This run uses the IHP SG13G2 PDK with a modified .lib file. The gates' delay, capacitance and power values were changed, so the results differ from those of the original IHP SG13G2. The other PDK files (.lef, .gds, wire RC) are unchanged.

[src/rtl/hamming_pkg.sv]
// Shared FSM type and elaboration-time helpers for the serial Hamming decoder.
package hamming_pkg;

  typedef enum logic [1:0] {
    IDLE    = 2'd0,
    SHIFT   = 2'd1,
    CORRECT = 2'd2
  } state_e;

  // Parity bit count for the three perfect-code payload widths; 0 marks an illegal width.
  function automatic int par_w_of(input int data_w);
    int r;
    case (data_w)
      4:       r = 3;
      11:      r = 4;
      26:      r = 5;
      default: r = 0;
    endcase
    return r;
  endfunction

  function automatic bit is_pow2(input int pos);
    return (pos > 0) && ((pos & (pos - 1)) == 0);
  endfunction

  // Codeword position (1-based) that carries payload bit k.
  function automatic int data_pos(input int k);
    int n;
    int r;
    n = 0;
    r = 0;
    for (int p = 1; p < 64; p++) begin
      if (!is_pow2(p)) begin
        if ((n == k) && (r == 0)) r = p;
        n++;
      end
    end
    return r;
  endfunction

endpackage

[src/rtl/hamming_syndrome_acc.sv]
// Serial position counter with syndrome and overall-parity accumulation.
// Accepting position 1 restarts the sums, so a finished frame's syndrome holds until the next frame.
module hamming_syndrome_acc
  import hamming_pkg::*;
#(
  parameter int PAR_W   = 3,
  parameter int CODE_W  = 7,
  parameter int FRAME_W = 7,
  parameter int CNT_W   = PAR_W + 1
) (
  input  logic             clk,
  input  logic             rst_n,
  input  logic             acc_i,
  input  logic             restart_i,
  input  logic             clr_i,
  input  logic             bit_i,
  output logic [CNT_W-1:0] pos_o,
  output logic             last_o,
  output logic [PAR_W-1:0] syn_o,
  output logic             par_o
);

  localparam logic [CNT_W-1:0] CODE_POS  = CNT_W'(CODE_W);
  localparam logic [CNT_W-1:0] FRAME_POS = CNT_W'(FRAME_W);

  logic [CNT_W-1:0] cnt_q, cnt_d;
  logic [PAR_W-1:0] syn_q, syn_d;
  logic             par_q, par_d;
  logic             first;

  // cnt_q counts bits already taken in this frame; zero means the next bit is position 1.
  assign first  = restart_i || (cnt_q == '0);
  assign pos_o  = first ? CNT_W'(1) : cnt_q + CNT_W'(1);
  assign last_o = (pos_o == FRAME_POS);
  assign syn_o  = syn_q;
  assign par_o  = par_q;

  always_comb begin
    cnt_d = cnt_q;
    syn_d = syn_q;
    par_d = par_q;
    if (acc_i) begin
      cnt_d = last_o ? '0 : pos_o;
      syn_d = first ? '0 : syn_q;
      par_d = first ? 1'b0 : par_q;
      if (bit_i) begin
        par_d = ~par_d;
        // The trailing overall-parity bit sits beyond CODE_W and never enters the syndrome.
        if (pos_o <= CODE_POS) syn_d = syn_d ^ pos_o[PAR_W-1:0];
      end
    end else if (clr_i) begin
      cnt_d = '0;
      syn_d = '0;
      par_d = 1'b0;
    end
  end

  always_ff @(posedge clk or negedge rst_n) begin
    if (!rst_n) begin
      cnt_q <= '0;
      syn_q <= '0;
      par_q <= 1'b0;
    end else begin
      cnt_q <= cnt_d;
      syn_q <= syn_d;
      par_q <= par_d;
    end
  end

endmodule

[src/rtl/hamming_serial_decoder.sv]
// Serial Hamming decoder: one codeword bit per ena strobe, single-error correction one clock after the last bit.
// Define HAMMING_SECDED_EN to append an overall even-parity bit and flag double errors.
module hamming_serial_decoder
  import hamming_pkg::*;
#(
  parameter  int DATA_W = 4,
  localparam int PAR_W  = par_w_of(DATA_W),
  localparam int CODE_W = DATA_W + PAR_W
) (
  input  logic              clk,
  input  logic              rst_n,
  input  logic              ena,
  input  logic              bit_in,
  input  logic              frame_start,
  output logic [DATA_W-1:0] data_out,
  output logic              valid_out,
  output logic              err_corrected,
  output logic              err_uncorrectable,
  output logic [PAR_W-1:0]  err_pos,
  output logic              busy
);

  localparam int CNT_W = PAR_W + 1;
`ifdef HAMMING_SECDED_EN
  localparam int FRAME_W = CODE_W + 1;
`else
  localparam int FRAME_W = CODE_W;
`endif

  if (PAR_W == 0) begin : g_bad_data_w
    $error("hamming_serial_decoder: DATA_W must be 4, 11 or 26");
  end

  state_e            state_q, state_d;
  logic              busy_q, busy_d;
  logic              fs_pend_q, fs_pend_d;
  logic [CODE_W-1:0] buf_q, buf_d;
  logic [DATA_W-1:0] data_q, data_d;
  logic              valid_q, valid_d;
  logic              corr_q, corr_d;
  logic              unc_q, unc_d;
  logic [PAR_W-1:0]  epos_q, epos_d;

  logic              resync, accept, restart, clr;
  logic [CNT_W-1:0]  pos;
  logic              last;
  logic [PAR_W-1:0]  syn;
  logic              par;
  logic [CODE_W-1:0] wmask, fixed;
  logic [DATA_W-1:0] data_fix;
  logic              do_fix, dec_corr, dec_unc;
  logic [PAR_W-1:0]  dec_pos;

  // A frame_start seen during CORRECT is replayed on the following cycle.
  assign resync  = frame_start || fs_pend_q;
  assign accept  = ena && (state_q != CORRECT);
  assign restart = accept && resync;
  assign clr     = !ena && resync && (state_q != CORRECT);

  hamming_syndrome_acc #(
    .PAR_W   (PAR_W),
    .CODE_W  (CODE_W),
    .FRAME_W (FRAME_W),
    .CNT_W   (CNT_W)
  ) u_acc (
    .clk       (clk),
    .rst_n     (rst_n),
    .acc_i     (accept),
    .restart_i (restart),
    .clr_i     (clr),
    .bit_i     (bit_in),
    .pos_o     (pos),
    .last_o    (last),
    .syn_o     (syn),
    .par_o     (par)
  );

  // The parity position shifts past the buffer, so its mask is empty.
  assign wmask = CODE_W'(1) << (pos - CNT_W'(1));

  always_comb begin
    state_d   = state_q;
    buf_d     = buf_q;
    fs_pend_d = 1'b0;
    case (state_q)
      IDLE: begin
        if (accept) state_d = last ? CORRECT : SHIFT;
      end
      SHIFT: begin
        if (accept) begin
          if (last) state_d = CORRECT;
        end else if (clr) begin
          state_d = IDLE;
        end
      end
      CORRECT: begin
        state_d   = IDLE;
        fs_pend_d = frame_start;
      end
      default: state_d = IDLE;
    endcase
    if (accept) buf_d = bit_in ? (buf_q | wmask) : (buf_q & ~wmask);
    busy_d = (state_d == CORRECT);
  end

  always_comb begin
    do_fix   = 1'b0;
    dec_corr = 1'b0;
    dec_unc  = 1'b0;
    dec_pos  = '0;
`ifdef HAMMING_SECDED_EN
    if (syn != '0) begin
      if (par) begin
        do_fix   = 1'b1;
        dec_corr = 1'b1;
        dec_pos  = syn;
      end else begin
        dec_unc = 1'b1;
      end
    end else if (par) begin
      dec_corr = 1'b1;
    end
`else
    if (syn != '0) begin
      do_fix   = 1'b1;
      dec_corr = 1'b1;
      dec_pos  = syn;
    end
`endif
  end

`ifndef HAMMING_SECDED_EN
  logic unused_par;
  assign unused_par = par;
`endif

  assign fixed = buf_q ^ (do_fix ? (CODE_W'(1) << (syn - PAR_W'(1))) : '0);

  for (genvar k = 0; k < DATA_W; k++) begin : g_extract
    assign data_fix[k] = fixed[data_pos(k) - 1];
  end

  always_comb begin
    valid_d = (state_q == CORRECT);
    data_d  = valid_d ? data_fix : data_q;
    corr_d  = valid_d ? dec_corr : corr_q;
    unc_d   = valid_d ? dec_unc  : unc_q;
    epos_d  = valid_d ? dec_pos  : epos_q;
  end

  always_ff @(posedge clk or negedge rst_n) begin
    if (!rst_n) begin
      state_q   <= IDLE;
      busy_q    <= 1'b0;
      fs_pend_q <= 1'b0;
      buf_q     <= '0;
      data_q    <= '0;
      valid_q   <= 1'b0;
      corr_q    <= 1'b0;
      unc_q     <= 1'b0;
      epos_q    <= '0;
    end else begin
      state_q   <= state_d;
      busy_q    <= busy_d;
      fs_pend_q <= fs_pend_d;
      buf_q     <= buf_d;
      data_q    <= data_d;
      valid_q   <= valid_d;
      corr_q    <= corr_d;
      unc_q     <= unc_d;
      epos_q    <= epos_d;
    end
  end

  assign data_out          = data_q;
  assign valid_out         = valid_q;
  assign err_corrected     = corr_q;
  assign err_uncorrectable = unc_q;
  assign err_pos           = epos_q;
  assign busy              = busy_q;

endmodule

[config.mk]
export PLATFORM = ihp-sg13g2
export DESIGN_NAME = hamming_serial_decoder
export DESIGN_NICKNAME = d
export VERILOG_FILES = /design/src/rtl/hamming_pkg.sv /design/src/rtl/hamming_syndrome_acc.sv /design/src/rtl/hamming_serial_decoder.sv
export SDC_FILE = /design/constraint.sdc
export NUM_CORES = 1
export LEC_CHECK = 0
export BUFFER_PORTS_ARGS = -buffer_cell sg13g2_buf_2
export CAP_MARGIN = 20
export CORE_UTILIZATION = 52
export DETAILED_ROUTE_END_ITERATION = 12
export GPL_TIMING_DRIVEN = 0
export HOLD_SLACK_MARGIN = 0.08
export LIB_FILES = /design/modified/sg13g2_stdcell_typ_1p20V_25C.lib
export MAX_ROUTING_LAYER = Metal4
export PLACE_DENSITY_LB_ADDON = 0.15
export SETUP_SLACK_MARGIN = 0.15
export SLEW_MARGIN = 20
export SYNTH_ARGS = -nofsm -noshare
export SYNTH_HDL_FRONTEND = slang
export SYNTH_HIERARCHICAL = 1
export SYNTH_SLANG_ARGS = --single-unit
[constraint.sdc]
create_clock -name clk -period 1.45 [get_ports clk]
set_clock_uncertainty 0.1 [all_clocks]
set_input_delay 0.29 -clock clk [delete_from_list [all_inputs] [get_ports clk]]
set_output_delay 0.29 -clock clk [all_outputs]
set_load 0.01 [all_outputs]
[ihp-sg13g2_excerpts/config.mk]
# Some lines of ihp-sg13g2/config.mk
# The design's config.mk overrides what is set with ?=.
export DONT_USE_CELLS += \
sg13g2_lgcp_1 \
sg13g2_sighold \
sg13g2_slgcp_1 \
sg13g2_dfrbp_2
export MIN_ROUTING_LAYER    ?= Metal2
export MAX_ROUTING_LAYER    ?= Metal5
[ihp-sg13g2_excerpts/tech.lef]
# Some lines of ihp-sg13g2/lef/sg13g2_tech.lef
LAYER Metal2
  TYPE ROUTING ;
  DIRECTION VERTICAL ;
  PITCH 0.48 ;
  WIDTH 0.20 ;
END Metal2
LAYER Metal3
  TYPE ROUTING ;
  DIRECTION HORIZONTAL ;
  PITCH 0.42 ;
  WIDTH 0.20 ;
END Metal3
LAYER Metal4
  TYPE ROUTING ;
  DIRECTION VERTICAL ;
  PITCH 0.48 ;
  WIDTH 0.20 ;
END Metal4
LAYER Metal5
  TYPE ROUTING ;
  DIRECTION HORIZONTAL ;
  PITCH 0.42 ;
  WIDTH 0.20 ;
END Metal5
# Some lines of ihp-sg13g2/lef/sg13g2_stdcell.lef
SITE CoreSite
  CLASS CORE ;
  SIZE 0.48 BY 3.78 ;
END CoreSite
[ihp-sg13g2_excerpts/setRC.tcl]
# Some lines of ihp-sg13g2/setRC.tcl
# kohm/um and pF/um, for estimates until the routed wires are extracted.
set_layer_rc -layer Metal2 -resistance 2.53519E-03 -capacitance 1.69121E-04
set_layer_rc -layer Metal3 -resistance 1.54329E-03 -capacitance 1.82832E-04
set_layer_rc -layer Metal4 -resistance 6.31424E-04 -capacitance 1.66454E-04
set_layer_rc -layer Metal5 -resistance 6.84051E-04 -capacitance 8.57431E-05
set_wire_rc -signal -resistance 2.07259E-03 -capacitance 1.73072E-04
set_wire_rc -clock -resistance 2.48603E-03 -capacitance 1.44812E-04
[ihp-sg13g2_excerpts/modified/cells.lib]
/* Modified .lib (not the original IHP SG13G2 values) */
/* Excerpt of the modified library that the flow read. Cells: for some kinds of gate, the type with
   the most instances after synthesis of run 1. It also covers part of the worst setup path after
   synthesis of run 1. Some of that path's arcs have their delay table, with only the index points
   near the path's slews and loads. Where several tables fit an arc's edges, the slowest sets its
   delay; tables that set no delay on this path are left out. Further tables are examples, with
   their first few index points only. Everything else is left out. */
/* /design/modified/sg13g2_stdcell_typ_1p20V_25C.lib (modified) */
library (sg13g2_stdcell_typ_1p20V_25C) {
  delay_model : table_lookup;
  capacitive_load_unit (1,pf);
  leakage_power_unit : "1pW";
  time_unit : "1ns";
  voltage_unit : "1V";
  input_threshold_pct_fall : 50;
  input_threshold_pct_rise : 50;
  nom_voltage : 1.2;
  output_threshold_pct_fall : 50;
  output_threshold_pct_rise : 50;
  slew_lower_threshold_pct_fall : 20;
  slew_lower_threshold_pct_rise : 20;
  slew_upper_threshold_pct_fall : 80;
  slew_upper_threshold_pct_rise : 80;
  power_lut_template (POWER_7x7ds1) {
    variable_1 : input_transition_time;
    variable_2 : total_output_net_capacitance;
  }
  lu_table_template (TIMING_DELAY_7x7ds1) {
    variable_1 : input_net_transition;
    variable_2 : total_output_net_capacitance;
  }
  power_lut_template (passive_POWER_7x1ds1) {
    variable_1 : input_transition_time;
  }
  cell (sg13g2_a21oi_1) {
    area : 9.072;
    cell_leakage_power : 112.187;
    pin (Y) {
      direction : "output";
      function : "!((A1*A2)+B1)";
      max_capacitance : 0.3;
      timing () {
        related_pin : "A1";
        timing_sense : negative_unate;
        timing_type : combinational;
        cell_rise (TIMING_DELAY_7x7ds1) {
          index_1 ("0.0186, 0.0966");
          index_2 ("0.001, 0.0234, 0.039");
          values ( \
            "0.0436265, 0.166194, 0.249924", \
            "0.0675625, 0.196381, 0.280506" \
          );
        }
      }
    }
    pin (A1) {
      direction : "input";
      capacitance : 0.00295364;
    }
    pin (A2) {
      direction : "input";
      capacitance : 0.0029885;
    }
    pin (B1) {
      direction : "input";
      capacitance : 0.00282072;
    }
  }
  cell (sg13g2_and2_1) {
    area : 9.072;
    cell_leakage_power : 127.977;
    pin (X) {
      direction : "output";
      function : "(A*B)";
      max_capacitance : 0.3;
      timing () {
        related_pin : "A";
        timing_sense : positive_unate;
        timing_type : combinational;
        cell_rise (TIMING_DELAY_7x7ds1) {
          index_1 ("0.0186, 0.0966, 0.174");
          index_2 ("0.001, 0.0234, 0.039");
          values ( \
            "0.0483972, 0.0986099, 0.130513", \
            "0.0718957, 0.122819, 0.154667", \
            "0.087316, 0.138842, 0.170855" \
          );
        }
      }
    }
    pin (A) {
      direction : "input";
      capacitance : 0.00223745;
    }
    pin (B) {
      direction : "input";
      capacitance : 0.00223179;
    }
  }
  cell (sg13g2_buf_2) {
    area : 9.072;
    cell_leakage_power : 116.189;
    pin (X) {
      direction : "output";
      function : "A";
      max_capacitance : 0.6;
      timing () {
        related_pin : "A";
        timing_sense : positive_unate;
        timing_type : combinational;
        cell_fall (TIMING_DELAY_7x7ds1) {
          index_1 ("0.0186, 0.0966");
          index_2 ("0.001, 0.0468");
          values ( \
            "0.0543325, 0.109086", \
            "0.0866225, 0.142533" \
          );
        }
      }
    }
    pin (A) {
      direction : "input";
      capacitance : 0.0017811;
    }
  }
  cell (sg13g2_dfrbpq_1) {
    area : 48.9888;
    cell_leakage_power : 270.573;
    pin (Q) {
      direction : "output";
      function : "IQ";
      max_capacitance : 0.3;
      timing () {
        related_pin : "CLK";
        timing_sense : non_unate;
        timing_type : rising_edge;
        cell_rise (TIMING_DELAY_7x7ds1) {
          index_1 ("0.0186, 0.0966, 0.174");
          index_2 ("0.001, 0.0234");
          values ( \
            "0.168817, 0.23928", \
            "0.209394, 0.280478", \
            "0.237116, 0.30807" \
          );
        }
      }
    }
    pin (CLK) {
      direction : "input";
      capacitance : 0.00193878;
      internal_power () {
        rise_power (passive_POWER_7x1ds1) {
          index_1 ("0.0186, 0.0966, 0.174");
          values ( \
            "0.0100526, 0.00970106, 0.00972508" \
          );
        }
      }
    }
    pin (D) {
      direction : "input";
      capacitance : 0.000993734;
    }
    pin (RESET_B) {
      direction : "input";
      capacitance : 0.00356066;
    }
    ff (IQ,IQN) {
      clear : "RESET_B'";
      clocked_on : "CLK";
      next_state : "D";
    }
  }
  cell (sg13g2_inv_1) {
    area : 5.4432;
    cell_leakage_power : 44.7323;
    pin (Y) {
      direction : "output";
      function : "!(A)";
      max_capacitance : 0.3;
      timing () {
        related_pin : "A";
        timing_sense : negative_unate;
        timing_type : combinational;
        cell_rise (TIMING_DELAY_7x7ds1) {
          index_1 ("0.0186, 0.0966");
          index_2 ("0.001, 0.0234, 0.039");
          values ( \
            "0.0129558, 0.053485, 0.0807263", \
            "0.025095, 0.0802488, 0.108575" \
          );
        }
      }
    }
    pin (A) {
      direction : "input";
      capacitance : 0.0026954;
    }
  }
  cell (sg13g2_mux2_1) {
    area : 18.144;
    cell_leakage_power : 140.413;
    pin (X) {
      direction : "output";
      function : "(!S*A0)+(S*A1)";
      max_capacitance : 0.3;
      timing () {
        related_pin : "S";
        timing_sense : negative_unate;
        timing_type : combinational;
        when : "(A0 * !A1)";
        cell_fall (TIMING_DELAY_7x7ds1) {
          index_1 ("0.0186, 0.0966, 0.174");
          index_2 ("0.001, 0.0234");
          values ( \
            "0.158012, 0.23334", \
            "0.196071, 0.271317", \
            "0.220323, 0.295434" \
          );
        }
      }
      internal_power () {
        related_pin : "S";
        rise_power (POWER_7x7ds1) {
          index_1 ("0.0186, 0.0966");
          index_2 ("0.001, 0.0234");
          values ( \
            "0.00707988, 0.00737675", \
            "0.00700864, 0.00729045" \
          );
        }
      }
    }
    pin (A0) {
      direction : "input";
      capacitance : 0.00275274;
    }
    pin (A1) {
      direction : "input";
      capacitance : 0.00285576;
    }
    pin (S) {
      direction : "input";
      capacitance : 0.00499981;
    }
  }
  cell (sg13g2_nand2_1) {
    area : 7.2576;
    cell_leakage_power : 85.3079;
    pin (Y) {
      direction : "output";
      function : "!(A*B)";
      max_capacitance : 0.3;
      timing () {
        related_pin : "A";
        timing_sense : negative_unate;
        timing_type : combinational;
        cell_fall (TIMING_DELAY_7x7ds1) {
          index_1 ("0.0186, 0.0966, 0.174, 0.3294");
          index_2 ("0.001, 0.0234");
          values ( \
            "0.0202, 0.0831751", \
            "0.0354639, 0.110951", \
            "0.0440677, 0.134803", \
            "0.0558338, 0.172294" \
          );
        }
      }
    }
    pin (A) {
      direction : "input";
      capacitance : 0.00219331;
    }
    pin (B) {
      direction : "input";
      capacitance : 0.00226337;
    }
  }
  cell (sg13g2_nor2_1) {
    area : 7.2576;
    cell_leakage_power : 69.6557;
    pin (Y) {
      direction : "output";
      function : "!(A+B)";
      max_capacitance : 0.3;
      internal_power () {
        related_pin : "B";
        rise_power (POWER_7x7ds1) {
          index_1 ("0.0186, 0.0966, 0.174");
          index_2 ("0.001, 0.0234, 0.039");
          values ( \
            "0.00176056, 0.00208986, 0.00209184", \
            "0.00169482, 0.00189022, 0.00191822", \
            "0.00181627, 0.00187279, 0.0018878" \
          );
        }
      }
    }
    pin (A) {
      direction : "input";
      capacitance : 0.00297987;
    }
    pin (B) {
      direction : "input";
      capacitance : 0.00286068;
    }
  }
  cell (sg13g2_nor2b_2) {
    area : 12.7008;
    pin (Y) {
      direction : "output";
      function : "!(A+!B_N)";
      max_capacitance : 0.6;
      timing () {
        related_pin : "B_N";
        timing_sense : positive_unate;
        timing_type : combinational;
        cell_rise (TIMING_DELAY_7x7ds1) {
          index_1 ("0.0186, 0.0966, 0.174");
          index_2 ("0.001, 0.0468");
          values ( \
            "0.0887697, 0.2418", \
            "0.13174, 0.284904", \
            "0.160268, 0.314328" \
          );
        }
      }
    }
    pin (A) {
      direction : "input";
      capacitance : 0.00555822;
    }
    pin (B_N) {
      direction : "input";
      capacitance : 0.00262686;
    }
  }
  cell (sg13g2_o21ai_1) {
    area : 9.072;
    cell_leakage_power : 135.505;
    pin (Y) {
      direction : "output";
      function : "!((A1+A2)*B1)";
      max_capacitance : 0.3;
      timing () {
        related_pin : "A1";
        timing_sense : negative_unate;
        timing_type : combinational;
        cell_rise (TIMING_DELAY_7x7ds1) {
          index_1 ("0.0186, 0.0966");
          index_2 ("0.001, 0.0234");
          values ( \
            "0.0414417, 0.138649", \
            "0.0591159, 0.15874" \
          );
        }
      }
    }
    pin (A1) {
      direction : "input";
      capacitance : 0.0028321;
    }
    pin (A2) {
      direction : "input";
      capacitance : 0.0028061;
    }
    pin (B1) {
      direction : "input";
      capacitance : 0.00269609;
    }
  }
  cell (sg13g2_or2_1) {
    area : 9.072;
    cell_leakage_power : 86.1713;
    pin (X) {
      direction : "output";
      function : "(A+B)";
      max_capacitance : 0.3;
      timing () {
        related_pin : "A";
        timing_sense : positive_unate;
        timing_type : combinational;
        cell_rise (TIMING_DELAY_7x7ds1) {
          index_1 ("0.0186, 0.0966, 0.174");
          index_2 ("0.001, 0.0234, 0.039");
          values ( \
            "0.0445297, 0.0966494, 0.130961", \
            "0.073889, 0.126422, 0.160776", \
            "0.0928226, 0.146043, 0.180364" \
          );
        }
      }
    }
    pin (A) {
      direction : "input";
      capacitance : 0.00195031;
    }
    pin (B) {
      direction : "input";
      capacitance : 0.00181472;
    }
  }
  cell (sg13g2_tielo) {
    area : 7.2576;
    cell_leakage_power : 42.229;
    pin (L_LO) {
      direction : "output";
      function : "0";
    }
  }
  cell (sg13g2_xor2_1) {
    area : 14.5152;
    cell_leakage_power : 114.587;
    pin (X) {
      direction : "output";
      function : "(A^B)";
      max_capacitance : 0.3;
      timing () {
        related_pin : "A";
        timing_sense : non_unate;
        timing_type : combinational;
        cell_rise (TIMING_DELAY_7x7ds1) {
          index_1 ("0.0186, 0.0966, 0.174");
          index_2 ("0.001, 0.0234, 0.039");
          values ( \
            "0.0411083, 0.133467, 0.196723", \
            "0.0611377, 0.156637, 0.220099", \
            "0.073395, 0.176141, 0.240134" \
          );
        }
      }
    }
    pin (A) {
      direction : "input";
      capacitance : 0.00499838;
    }
    pin (B) {
      direction : "input";
      capacitance : 0.00446798;
    }
  }
}
The following results are with the modified .lib, not the original.
### The excerpt's cells in the synthesized netlist of run 1

Instances and area:

| cell type | number | total area (um^2) |
|---|---|---|
| dfrbpq_1 | 24 | 1175.7 |
| nor2_1 | 15 | 108.9 |
| o21ai_1 | 11 | 99.8 |
| nand2_1 | 10 | 72.6 |
| a21oi_1 | 8 | 72.6 |
| mux2_1 | 7 | 127.0 |
| xor2_1 | 7 | 101.6 |
| inv_1 | 5 | 27.2 |
| buf_2 | 4 | 36.3 |
| and2_1 | 3 | 27.2 |
| nor2b_2 | 1 | 12.7 |
| or2_1 | 1 | 9.1 |
| tielo | 1 | 7.3 |
| types not in the excerpt (16) | 44 | 549.7 |
| total | 141 | 2427.6 |

### Slew, load and delay along the worst setup path after synthesis of run 1

OpenSTA, ideal clock, no wires.

| start of the path | value |
|---|---|
| path kind | register -> register |
| launch clock arrival | 0.0000 ns |

Arc by arc:

| cell type | arc | edges | slew at the input (ns) | load capacitance (pF) | arc delay (ns) |
|---|---|---|---|---|---|
| dfrbpq_1 | CLK to Q | rise to rise | 0.0000 | 0.0185 | 0.2141 |
| nor2b_2 | B_N to Y | rise to rise | 0.0911 | 0.0118 | 0.1648 |
| buf_8 | A to X | rise to rise | 0.0776 | 0.0399 | 0.0889 |
| nor2b_1 | A to Y | rise to fall | 0.0317 | 0.0039 | 0.0370 |
| nor2b_1 | B_N to Y | fall to fall | 0.0295 | 0.0018 | 0.0739 |
| buf_2 | A to X | fall to fall | 0.0324 | 0.0277 | 0.0922 |
| nor2_1 | A to Y | fall to rise | 0.0487 | 0.0102 | 0.1198 |
| nand2_1 | A to Y | rise to fall | 0.1177 | 0.0079 | 0.0624 |
| nor4_1 | D to Y | fall to rise | 0.0487 | 0.0050 | 0.1463 |
| mux2_1 | S to X | rise to fall | 0.1691 | 0.0010 | 0.2188 |

| at the end point | value |
|---|---|
| arrival | 1.2182 ns |
| required time | 1.2174 ns |
| slack | -0.0008 ns |

The following results are with the modified .lib, not the original.
==> results.py, run 1 <==
metrics = {
    "finish": {
        "drive_gt1_share_pct": 35.1,
        "finish.utilization_pct": 76.2,
        "fin_nets": 206,
        "antennaDiodeCount": 0,
        "area_growth_pct": 39.4,
        "stdcell_count": 202,
    },
    "power_and_ir_drop": {
        "p_total_mw": 1.49,
        "p_leak_nw": 65.7,
        "p_clk_share_pct": 13.8,
        "power_frac_seq_pct": 64.5,
        "powerDensity_mw_per_mm2": 459,
        "power_frac_comb_pct": 21.7,
        "swShare_pct": 21.3,
        "irDropWorstVdd_uv": 2330,
        "p_int_mw": 1.17,
        "p_switching_mw": 0.317,
    },
    "route": {
        "drt-vias-per-instance": 5.94,
        "vias": 1200,
        "ant_nets": 0,
        "routedWlPerCell_um": 24.8,
        "drt_iter0_markers": 100,
        "drt-total-wl_um": 5010,
        "drc_errors": 0,
        "dr.pass1.iters": 4,
    },
    "clock_network": {
        "hold_buffers": 0,
        "htree_levels": 2,
        "numCtsBuffers": 5,
        "clockBufferDepth": 2,
        "path_clk_slew_ps": 60,
        "clock_sinks": 23,
        "cts_root_buf": "buf_2",
        "clk_latency_ps": 160,
        "cts_tree": "built",
    },
    "status": {
        "failed_checks": "setup timing",
        "status": "finished, violations left",
    },
    "die": {
        "dieWidth_um": 102,
        "core_mm2": 0.00426,
        "rows": 17,
        "die_h_um": 102,
        "dieArea_mm2": 0.0104,
        "start_util_pct": 54.7,
        "ios": 16,
        "tapCellCount": 0,
    },
    "setup_path": {
        "slowest_stage": "mux2_1",
        "crit_family": "simple AND/OR/NAND/NOR gates",
        "r2r_slack_ps": -70,
        "path_cells": "nor2b_2 > buf_8 > buf_16 > nor2b_2 > nor2b_2 > buf_2 > buf_8 > nor2_2 > nand2b_2 > buf_1 > nor4_2 > mux2_1",
        "r2r_end": "buf_q[4]",
        "cp_common_cell": "nor2b_2",
        "cp-startpoint": "busy",
        "crit_path_max_incr_delay_ps": 220,
        "endpoint_kind": "flop",
        "crit_buf_inv": 5,
        "cp.depth": 12,
        "worstSetupPathType": "flop to flop",
        "crit_required_ps": 1390,
        "startpoint_type": "flop",
        "cp_max_fo": 4,
        "cp.arrival_ps": 1460,
        "worstRegToRegCells": 12,
        "r2r_start": "busy",
    },
    "logic_synthesis": {
        "synth_fp_nets": 139,
        "postSynthCellCount": 134,
        "avgSynthCellArea_um2": 17.4,
        "synth_area_mm2": 0.00233,
        "yosys_warnings": 4,
    },
    "min_path": {
        "hp-class": "primary input to flop",
        "worstHoldStart": "frame_start",
        "holdPathStages": 2,
        "min_to": "fs_pend_q",
    },
    "sta": {
        "slew_violations": 0,
        "tightest_slew_ps": 205,
        "rsz0062_at_grt": "yes",
        "min_period_over_period_pct": 105,
        "hold_viol": 0,
        "period_needed_ps": 1520,
        "finalSetupViolCount": 8,
        "drv_fanout": 0,
        "relSlewSlack_pct": 91.8,
        "fin_ws_ps": -72.0,
        "fin_tns_setup_ps": -373,
        "clock.fmax_mhz": 657,
    },
    "global_route": {
        "grt_pass1_vias": 1162,
        "grt_overflow": 0,
        "antenna_found_initial": 0,
        "grt_util_metal4_pct": 0,
        "use_metal2_pct": 18.6,
        "grt_max_degree": 9,
        "grt_pass1_wl_um": 7320,
        "grt_usage_pct": 9.01,
        "grtUsagemetal3_pct": 8.60,
        "busiest_layer": "Metal2",
    },
    "place": {
        "placedCellCount": 159,
        "port_buffers": 14,
        "hpwl_um": 2890,
        "dp_slack_ps": -357,
        "place_congestion": 0.605,
    },
    "run": {
        "cap_violations": 0,
    },
}
-- state kept, by name (all words and copies together), names as in the netlist --
register	cells
buf_q	4
data_out	4
u_acc/cnt_q	4
err_pos	3
u_acc/syn_o	3
busy	1
err_corrected	1
fs_pend_q	1
state_q	1
valid_out	1
-- area by class of cell --
type                       instances  area (um2)
inverter                           3        21.8
timing repair buffer              60         717
tie                                1        7.26
clock buffer                       8        68.9
sequential                        23        1130
buffer                             9         149
fill                             173        1010
multi-input combinational         98        1150
-- worst register-to-register path, delay by kind of cell (launching register included) --
kind,cells,stage delay [ps]
buf+inv,5,370
mux,1,220
simple gates,6,510
flops,1,210
-- placed cells by master, fill, tap and decap left out, drive strengths merged --
master / n
inv: 3
a21o: 5
nor3: 3
nor2b: 5
nor4: 7
nand3: 4
or2: 1
nor2: 15
o21ai: 10
and2: 3
xor2: 7
nand2b: 6
a22oi: 1
nand4: 1
tielo: 1
xnor2: 1
buf: 77
a21oi: 8
nand3b: 4
mux2: 7
dfrbpq: 23
nand2: 9
a221oi: 1
-- metal layers --
layer,part of all wire [%],wire (um)
Metal2,53,2660
Metal5,0,0
Metal4,6.0,302
Metal3,41,2050
-- metrics by stage --
stage	hold slack (ps)	area, um2
finish	154	3240
global route	123	3240
CTS	150	2960
detailed placement	174	2570
global placement	161	2490
floorplan	171	2360
-- timing repair --
action,in CTS,in global routing
hold endpoints to repair,0,0
setup buffers,29,6
setup endpoints to repair,14,13
cloned,0,0
pin swaps,6,13
gates resized for setup,20,32
-- worst max path at each step --
stage	slack, ps	to
2_1_floorplan	70	buf_q[4]
4_1_cts	2	buf_q[4]
6_report	-70	buf_q[4]
3_3_place_gp	-10	buf_q[6]
5_1_grt	-180	buf_q[5]
3_5_place_dp	-360	buf_q[4]
-- power groups by stage --
stage / combinational (mW) / sequential (mW) / clock [mW]
6_report: 0.323 / 0.959 / 0.206
5_1_grt: 0.358 / 0.967 / 0.238
4_1_cts: 0.274 / 0.955 / 0.211
3_5_place_dp: 0.248 / 0.967 / 0
3_3_place_gp: 0.228 / 0.969 / 0
2_1_floorplan: 0.165 / 0.966 / 0
Note: power is estimated with default switching activity, not from simulation.
==> run 2: changes to the inputs <==
--- a/config.mk
+++ b/config.mk
@@ -14,6 +14,7 @@
 export LIB_FILES = /design/modified/sg13g2_stdcell_typ_1p20V_25C.lib
 export MAX_ROUTING_LAYER = Metal4
 export PLACE_DENSITY_LB_ADDON = 0.15
+export REMOVE_ABC_BUFFERS = 1
 export SETUP_SLACK_MARGIN = 0.15
 export SLEW_MARGIN = 20
 export SYNTH_ARGS = -nofsm -noshare
The following results are with the modified .lib, not the original.
==> run 2 against run 1 <==
Net effect: the run still ends with setup timing unresolved; largest power group unchanged; hold slack got worse by 6.8 ps; critical path type unchanged; largest cell class unchanged; critical path depth rose by 8; clock power fell by 9%.
==> results.py, run 2 (synthesis results as in run 1) <==
metrics = {
    "status": {
        "status": "finished, violations left",
        "failed_checks": "setup timing",
    },
    "power_and_ir_drop": {
        "irDropWorstVdd_uv": 4700,
        "powerDensity_mw_per_mm2": 477,
        "p_total_mw": 1.40,
        "p_leak_nw": 73.7,
    },
    "clock_network": {
        "cts_tree": "built",
        "hold_buffers": 0,
        "path_clk_slew_ps": 60,
        "numCtsBuffers": 5,
        "clock_sinks": 23,
        "htree_levels": 2,
        "cts_root_buf": "buf_2",
        "clockBufferDepth": 2,
        "clk_latency_ps": 170,
    },
    "place": {
        "port_buffers": 14,
        "place_congestion": 0.555,
        "hpwl_um": 2870,
        "place_area_mm2": 0.00242,
        "dp_slack_ps": -655,
        "placedCellCount": 153,
    },
    "finish": {
        "register_area_mm2": 0.00113,
        "fin_nets": 199,
        "multi_input_area_mm2": 0.00116,
        "area_growth_pct": 26.7,
        "antennaDiodeCount": 0,
        "drive_gt1_share_pct": 31.6,
        "postLayoutCellArea_mm2": 0.00295,
        "final_cell_mix": "buf_1, buf_2, dfrbpq_1",
        "layout_commonest_cell": "buf_1",
        "finish.utilization_pct": 69.3,
        "stdcell_count": 193,
        "fillers": 193,
    },
    "global_route": {
        "grt_pass1_wl_um": 7130,
        "grt_pass1_vias": 1124,
        "grt_usage_pct": 8.89,
        "grt_overflow": 0,
        "antenna_found_initial": 0,
        "grt_max_degree": 9,
    },
    "sta": {
        "fin_ws_ps": -205,
        "slew_violations": 0,
        "rsz0062_at_grt": "yes",
        "clock.fmax_mhz": 604,
        "drv_fanout": 0,
        "tightest_slew_ps": 213,
        "period_needed_ps": 1660,
        "finalSetupViolCount": 7,
        "hold_viol": 0,
        "fin_tns_setup_ps": -386,
        "min_period_over_period_pct": 114,
        "relSlewSlack_pct": 91.5,
        "whs_ps": 148,
    },
    "route": {
        "routedWlPerCell_um": 24.2,
        "drt-total-wl_um": 4660,
        "drt-vias-per-instance": 6.08,
        "metal4_wirelength_um": 478,
        "drt_iter0_markers": 156,
        "dr.pass1.iters": 4,
        "vias": 1174,
        "metal3_length_um": 1590,
        "drc_errors": 0,
        "ant_nets": 0,
        "wl_metal2_um": 2590,
    },
    "die": {
        "dieWidth_um": 102,
        "dieArea_mm2": 0.0104,
        "rows": 17,
        "tapCellCount": 0,
        "ios": 16,
        "core_mm2": 0.00426,
        "start_util_pct": 54.7,
        "die_h_um": 102,
    },
    "min_path": {
        "worstHoldStart": "frame_start",
        "hp-class": "primary input to flop",
    },
    "setup_path": {
        "cp-startpoint": "busy",
        "worstSetupPathType": "flop to flop",
        "worstRegToRegCells": 20,
        "r2r_start": "busy",
        "cp.arrival_ps": 1580,
        "cp_max_fo": 2,
        "endpoint_kind": "flop",
        "startpoint_type": "flop",
        "r2r_end": "err_corrected",
        "endpoint": "err_corrected",
        "crit_required_ps": 1380,
        "r2r_slack_ps": -210,
    },
    "run": {
        "cap_violations": 0,
    },
}
[run 2: where the power goes]
group,switching [mW],internal [mW]
sequential,0.0495,0.910
combinational,0.137,0.120
clock,0.110,0.0778
total,0.297,1.11
[run 2: cell type report]
| class | instances | share of cell area, % |
|---|---|---|
| clock buffer | 6 | 1.85 |
| inverter | 3 | 1.05 |
| multi-input combinational | 98 | 39.2 |
| sequential | 23 | 38.3 |
| tie | 1 | 0.246 |
| timing repair buffer | 62 | 19.4 |
[run 2: per-layer routing]
metal   GRT usage [%]  share of wire (%)
Metal5              -                  0
Metal4          0.654                 10
Metal3           7.23                 34
Metal2           19.4                 56
[run 2: what timing repair did]
item / CTS / global route
setup endpoints to repair: 13 / 14
setup buffers: 30 / 4
gates resized for setup: 30 / 16
pin swaps: 11 / 7
hold endpoints to repair: 0 / 0
[run 2: worst min path at each step]
| stage | end | slack [ps] | cells past startpoint |
|---|---|---|---|
| CTS | fs_pend_q | 150 | 2 |
| finish | fs_pend_q | 150 | 2 |
| global route | fs_pend_q | 130 | 2 |
| detailed placement | state_q[0] | 180 | 1 |
| floorplan | state_q[0] | 190 | 2 |
| global placement | state_q[0] | 170 | 1 |
[run 2: critical path, stage by stage (launching register included)]
cell	delay (ps)
dfrbpq_2	210
nor2b_2	130
buf_1	80
buf_2	60
buf_2	60
buf_1	60
buf_1	50
buf_1	50
buf_2	70
buf_2	60
buf_2	50
buf_1	50
buf_1	60
buf_1	60
buf_1	50
buf_1	50
buf_1	50
buf_1	50
buf_2	70
nor2_2	30
a21oi_1	50
==> run 3: changes to the inputs <==
--- a/config.mk
+++ b/config.mk
@@ -5,9 +5,11 @@
 export SDC_FILE = /design/constraint.sdc
 export NUM_CORES = 1
 export LEC_CHECK = 0
-export BUFFER_PORTS_ARGS = -buffer_cell sg13g2_buf_2
+export BUFFER_PORTS_ARGS = -buffer_cell sg13g2_buf_4
 export CAP_MARGIN = 20
-export CORE_UTILIZATION = 52
+export CELL_PAD_IN_SITES_DETAIL_PLACEMENT = 1
+export CELL_PAD_IN_SITES_GLOBAL_PLACEMENT = 1
+export CORE_UTILIZATION = 42
 export DETAILED_ROUTE_END_ITERATION = 12
 export GPL_TIMING_DRIVEN = 0
 export HOLD_SLACK_MARGIN = 0.08
==> constraint.sdc (replaced) <==
create_clock -name clk -period 1.45 [get_ports clk]
set_clock_uncertainty 0.1 [all_clocks]
set_input_delay 0.2175 -clock clk [delete_from_list [all_inputs] [get_ports clk]]
set_output_delay 0.2175 -clock clk [all_outputs]
set_load 0.01 [all_outputs]
The following results are with the modified .lib, not the original.
==> run 3 against run 2 <==
Net effect: the run still ends with setup timing unresolved; routed wire length is 37% higher; clock-buffer cell count unchanged; via count up 13%; flip-flop and latch count did not move; design area up 16%; hold slack worse by 48 ps; critical path depth is 1 higher; utilization decreased by 5.0 points; register-to-register slack got worse by 50 ps; critical endpoint unchanged.
==> results.py, run 3 (synthesis results as in run 1) <==
metrics = {
    "status": {
        "status": "finished, violations left",
        "failed_checks": "setup timing",
    },
    "place": {
        "dp_slack_ps": -739,
        "hpwl_um": 3100,
        "place_congestion": 0.543,
        "port_buffers": 14,
        "place_area_mm2": 0.00250,
    },
    "power_and_ir_drop": {
        "powerDensity_mw_per_mm2": 459,
        "irDropWorstVdd_uv": 3640,
        "p_leak_nw": 88.2,
        "p_total_mw": 1.56,
    },
    "die": {
        "ios": 16,
        "core_mm2": 0.00531,
        "tapCellCount": 0,
        "dieWidth_um": 109,
        "rows": 19,
        "die_h_um": 109,
        "start_util_pct": 43.8,
        "dieArea_mm2": 0.0120,
    },
    "setup_path": {
        "startpoint_type": "flop",
        "slowest_stage": "dfrbpq_2",
        "cp_common_cell": "buf_1",
        "crit_path_max_incr_delay_ps": 200,
        "crit_buf_inv": 18,
        "r2r_slack_ps": -260,
        "crit_required_ps": 1380,
        "endpoint_kind": "flop",
        "cp_max_fo": 2,
        "cp.arrival_ps": 1640,
        "worstSetupPathType": "flop to flop",
        "crit_family": "buffers and inverters",
        "path_cells": "nor2b_2 > buf_2 > buf_1 > buf_1 > buf_1 > buf_1 > buf_2 > buf_2 > buf_2 > buf_2 > buf_2 > buf_1 > buf_1 > buf_1 > buf_1 > buf_1 > buf_1 > buf_2 > buf_8 > nor2_2 > a21oi_1",
    },
    "clock_network": {
        "numCtsBuffers": 5,
        "cts_tree": "built",
        "cts_root_buf": "buf_4",
        "clockBufferDepth": 2,
        "path_clk_slew_ps": 40,
        "htree_levels": 2,
        "clock_sinks": 23,
        "clk_latency_ps": 170,
    },
    "route": {
        "drc_errors": 0,
        "drt_iter0_markers": 93,
        "routedWlPerCell_um": 30.9,
        "metal4_wirelength_um": 556,
        "vias": 1321,
        "metal3_length_um": 2200,
        "drt-vias-per-instance": 6.38,
        "dr.pass1.iters": 4,
        "wl_metal2_um": 3630,
        "drt-total-wl_um": 6390,
        "ant_nets": 0,
    },
    "finish": {
        "antennaDiodeCount": 0,
        "final_cell_mix": "buf_1, dfrbpq_1, buf_4",
        "fillers": 341,
        "drive_gt1_share_pct": 34.3,
        "fin_nets": 213,
        "postLayoutCellArea_mm2": 0.00341,
        "layout_commonest_cell": "buf_1",
        "area_growth_pct": 46.5,
    },
    "global_route": {
        "grt_overflow": 0,
        "grt_pass1_vias": 1166,
        "grt_usage_pct": 9.13,
        "grt_pass1_wl_um": 8360,
        "grt_max_degree": 9,
        "antenna_found_initial": 0,
    },
    "sta": {
        "hold_viol": 0,
        "fin_ws_ps": -257,
        "tightest_slew_ps": 212,
        "rsz0062_at_grt": "yes",
        "period_needed_ps": 1710,
        "clock.fmax_mhz": 586,
        "finalSetupViolCount": 8,
        "slew_violations": 0,
        "relSlewSlack_pct": 91.5,
        "fin_tns_setup_ps": -1260,
        "min_period_over_period_pct": 118,
        "drv_fanout": 0,
    },
    "run": {
        "cap_violations": 0,
    },
    "min_path": {
        "hp-class": "primary input to flop",
    },
}
[run 3: cell count changes in the layout (fill, tap and decap cells not counted), moves of 2 or more]
cell | before | now
buf_2 | 30 | 9
buf_4 | 1 | 20
buf_8 | 2 | 10
buf_1 | 34 | 38
buf_16 | 1 | 4
a21oi_1 | 8 | 6
a21oi_2 | 0 | 2
[run 3: final timing paths]
check	from	endpoint	cells past startpoint
worst max-delay path	busy	err_corrected	21
worst min-delay path	ena	busy	3
worst max register to register	busy	err_corrected	21
worst min register to register	data_out[0]	data_out[0]	2
max in group asynchronous	rst_n	u_acc/cnt_q[3]	3
min in group asynchronous	rst_n	u_acc/syn_o[0]	2
[run 3: repair_timing]
item / CTS / global route
resized for setup: 25 / 41
setup endpoints to repair: 13 / 14
setup buffers: 31 / 16
pin swaps: 8 / 8
hold buffers: 0 / 1
hold endpoints to repair: 0 / 1
[run 3: power breakdown]
| group | total, mW | switching, mW | internal [mW] |
|---|---|---|---|
| logic | 0.339 | 0.166 | 0.173 |
| clock network | 0.261 | 0.127 | 0.133 |
| registers | 0.966 | 0.0523 | 0.913 |
| total | 1.56 | 0.346 | 1.22 |
[run 3: layout make-up]
cell class / instances / area, um2 / share of cell area [%]
multi-input cells: 98 / 1160 / 34.1
repair buffers: 76 / 1000 / 29.3
tie cells: 1 / 7.26 / 0.213
clock buffers: 6 / 81.6 / 2.39
flip-flops and latches: 23 / 1130 / 33.1
inverters: 3 / 29.0 / 0.851
[run 3: layer usage]
layer   vias up  GRT usage, %  part of all wire (%)
Metal5        -             -                     0
Metal4        0         0.404                   8.7
Metal3       65          7.69                    34
Metal1      626             -                     -
Metal2      630          19.8                    57
[run 3: worst min-delay path, stage by stage]
cell     delay, ps
buf_4           70
nand2_1         30
nor2_2          30
[run 3: per-stage QoR]
stage	utilization, %	hold WS [ps]	instances
2_1_floorplan	-	186	125
3_3_place_gp	45.1	177	139
3_5_place_dp	47.1	190	153
4_1_cts	55.6	86.0	190
5_1_grt	64.3	95.9	207
6_report	64.3	99.6	207
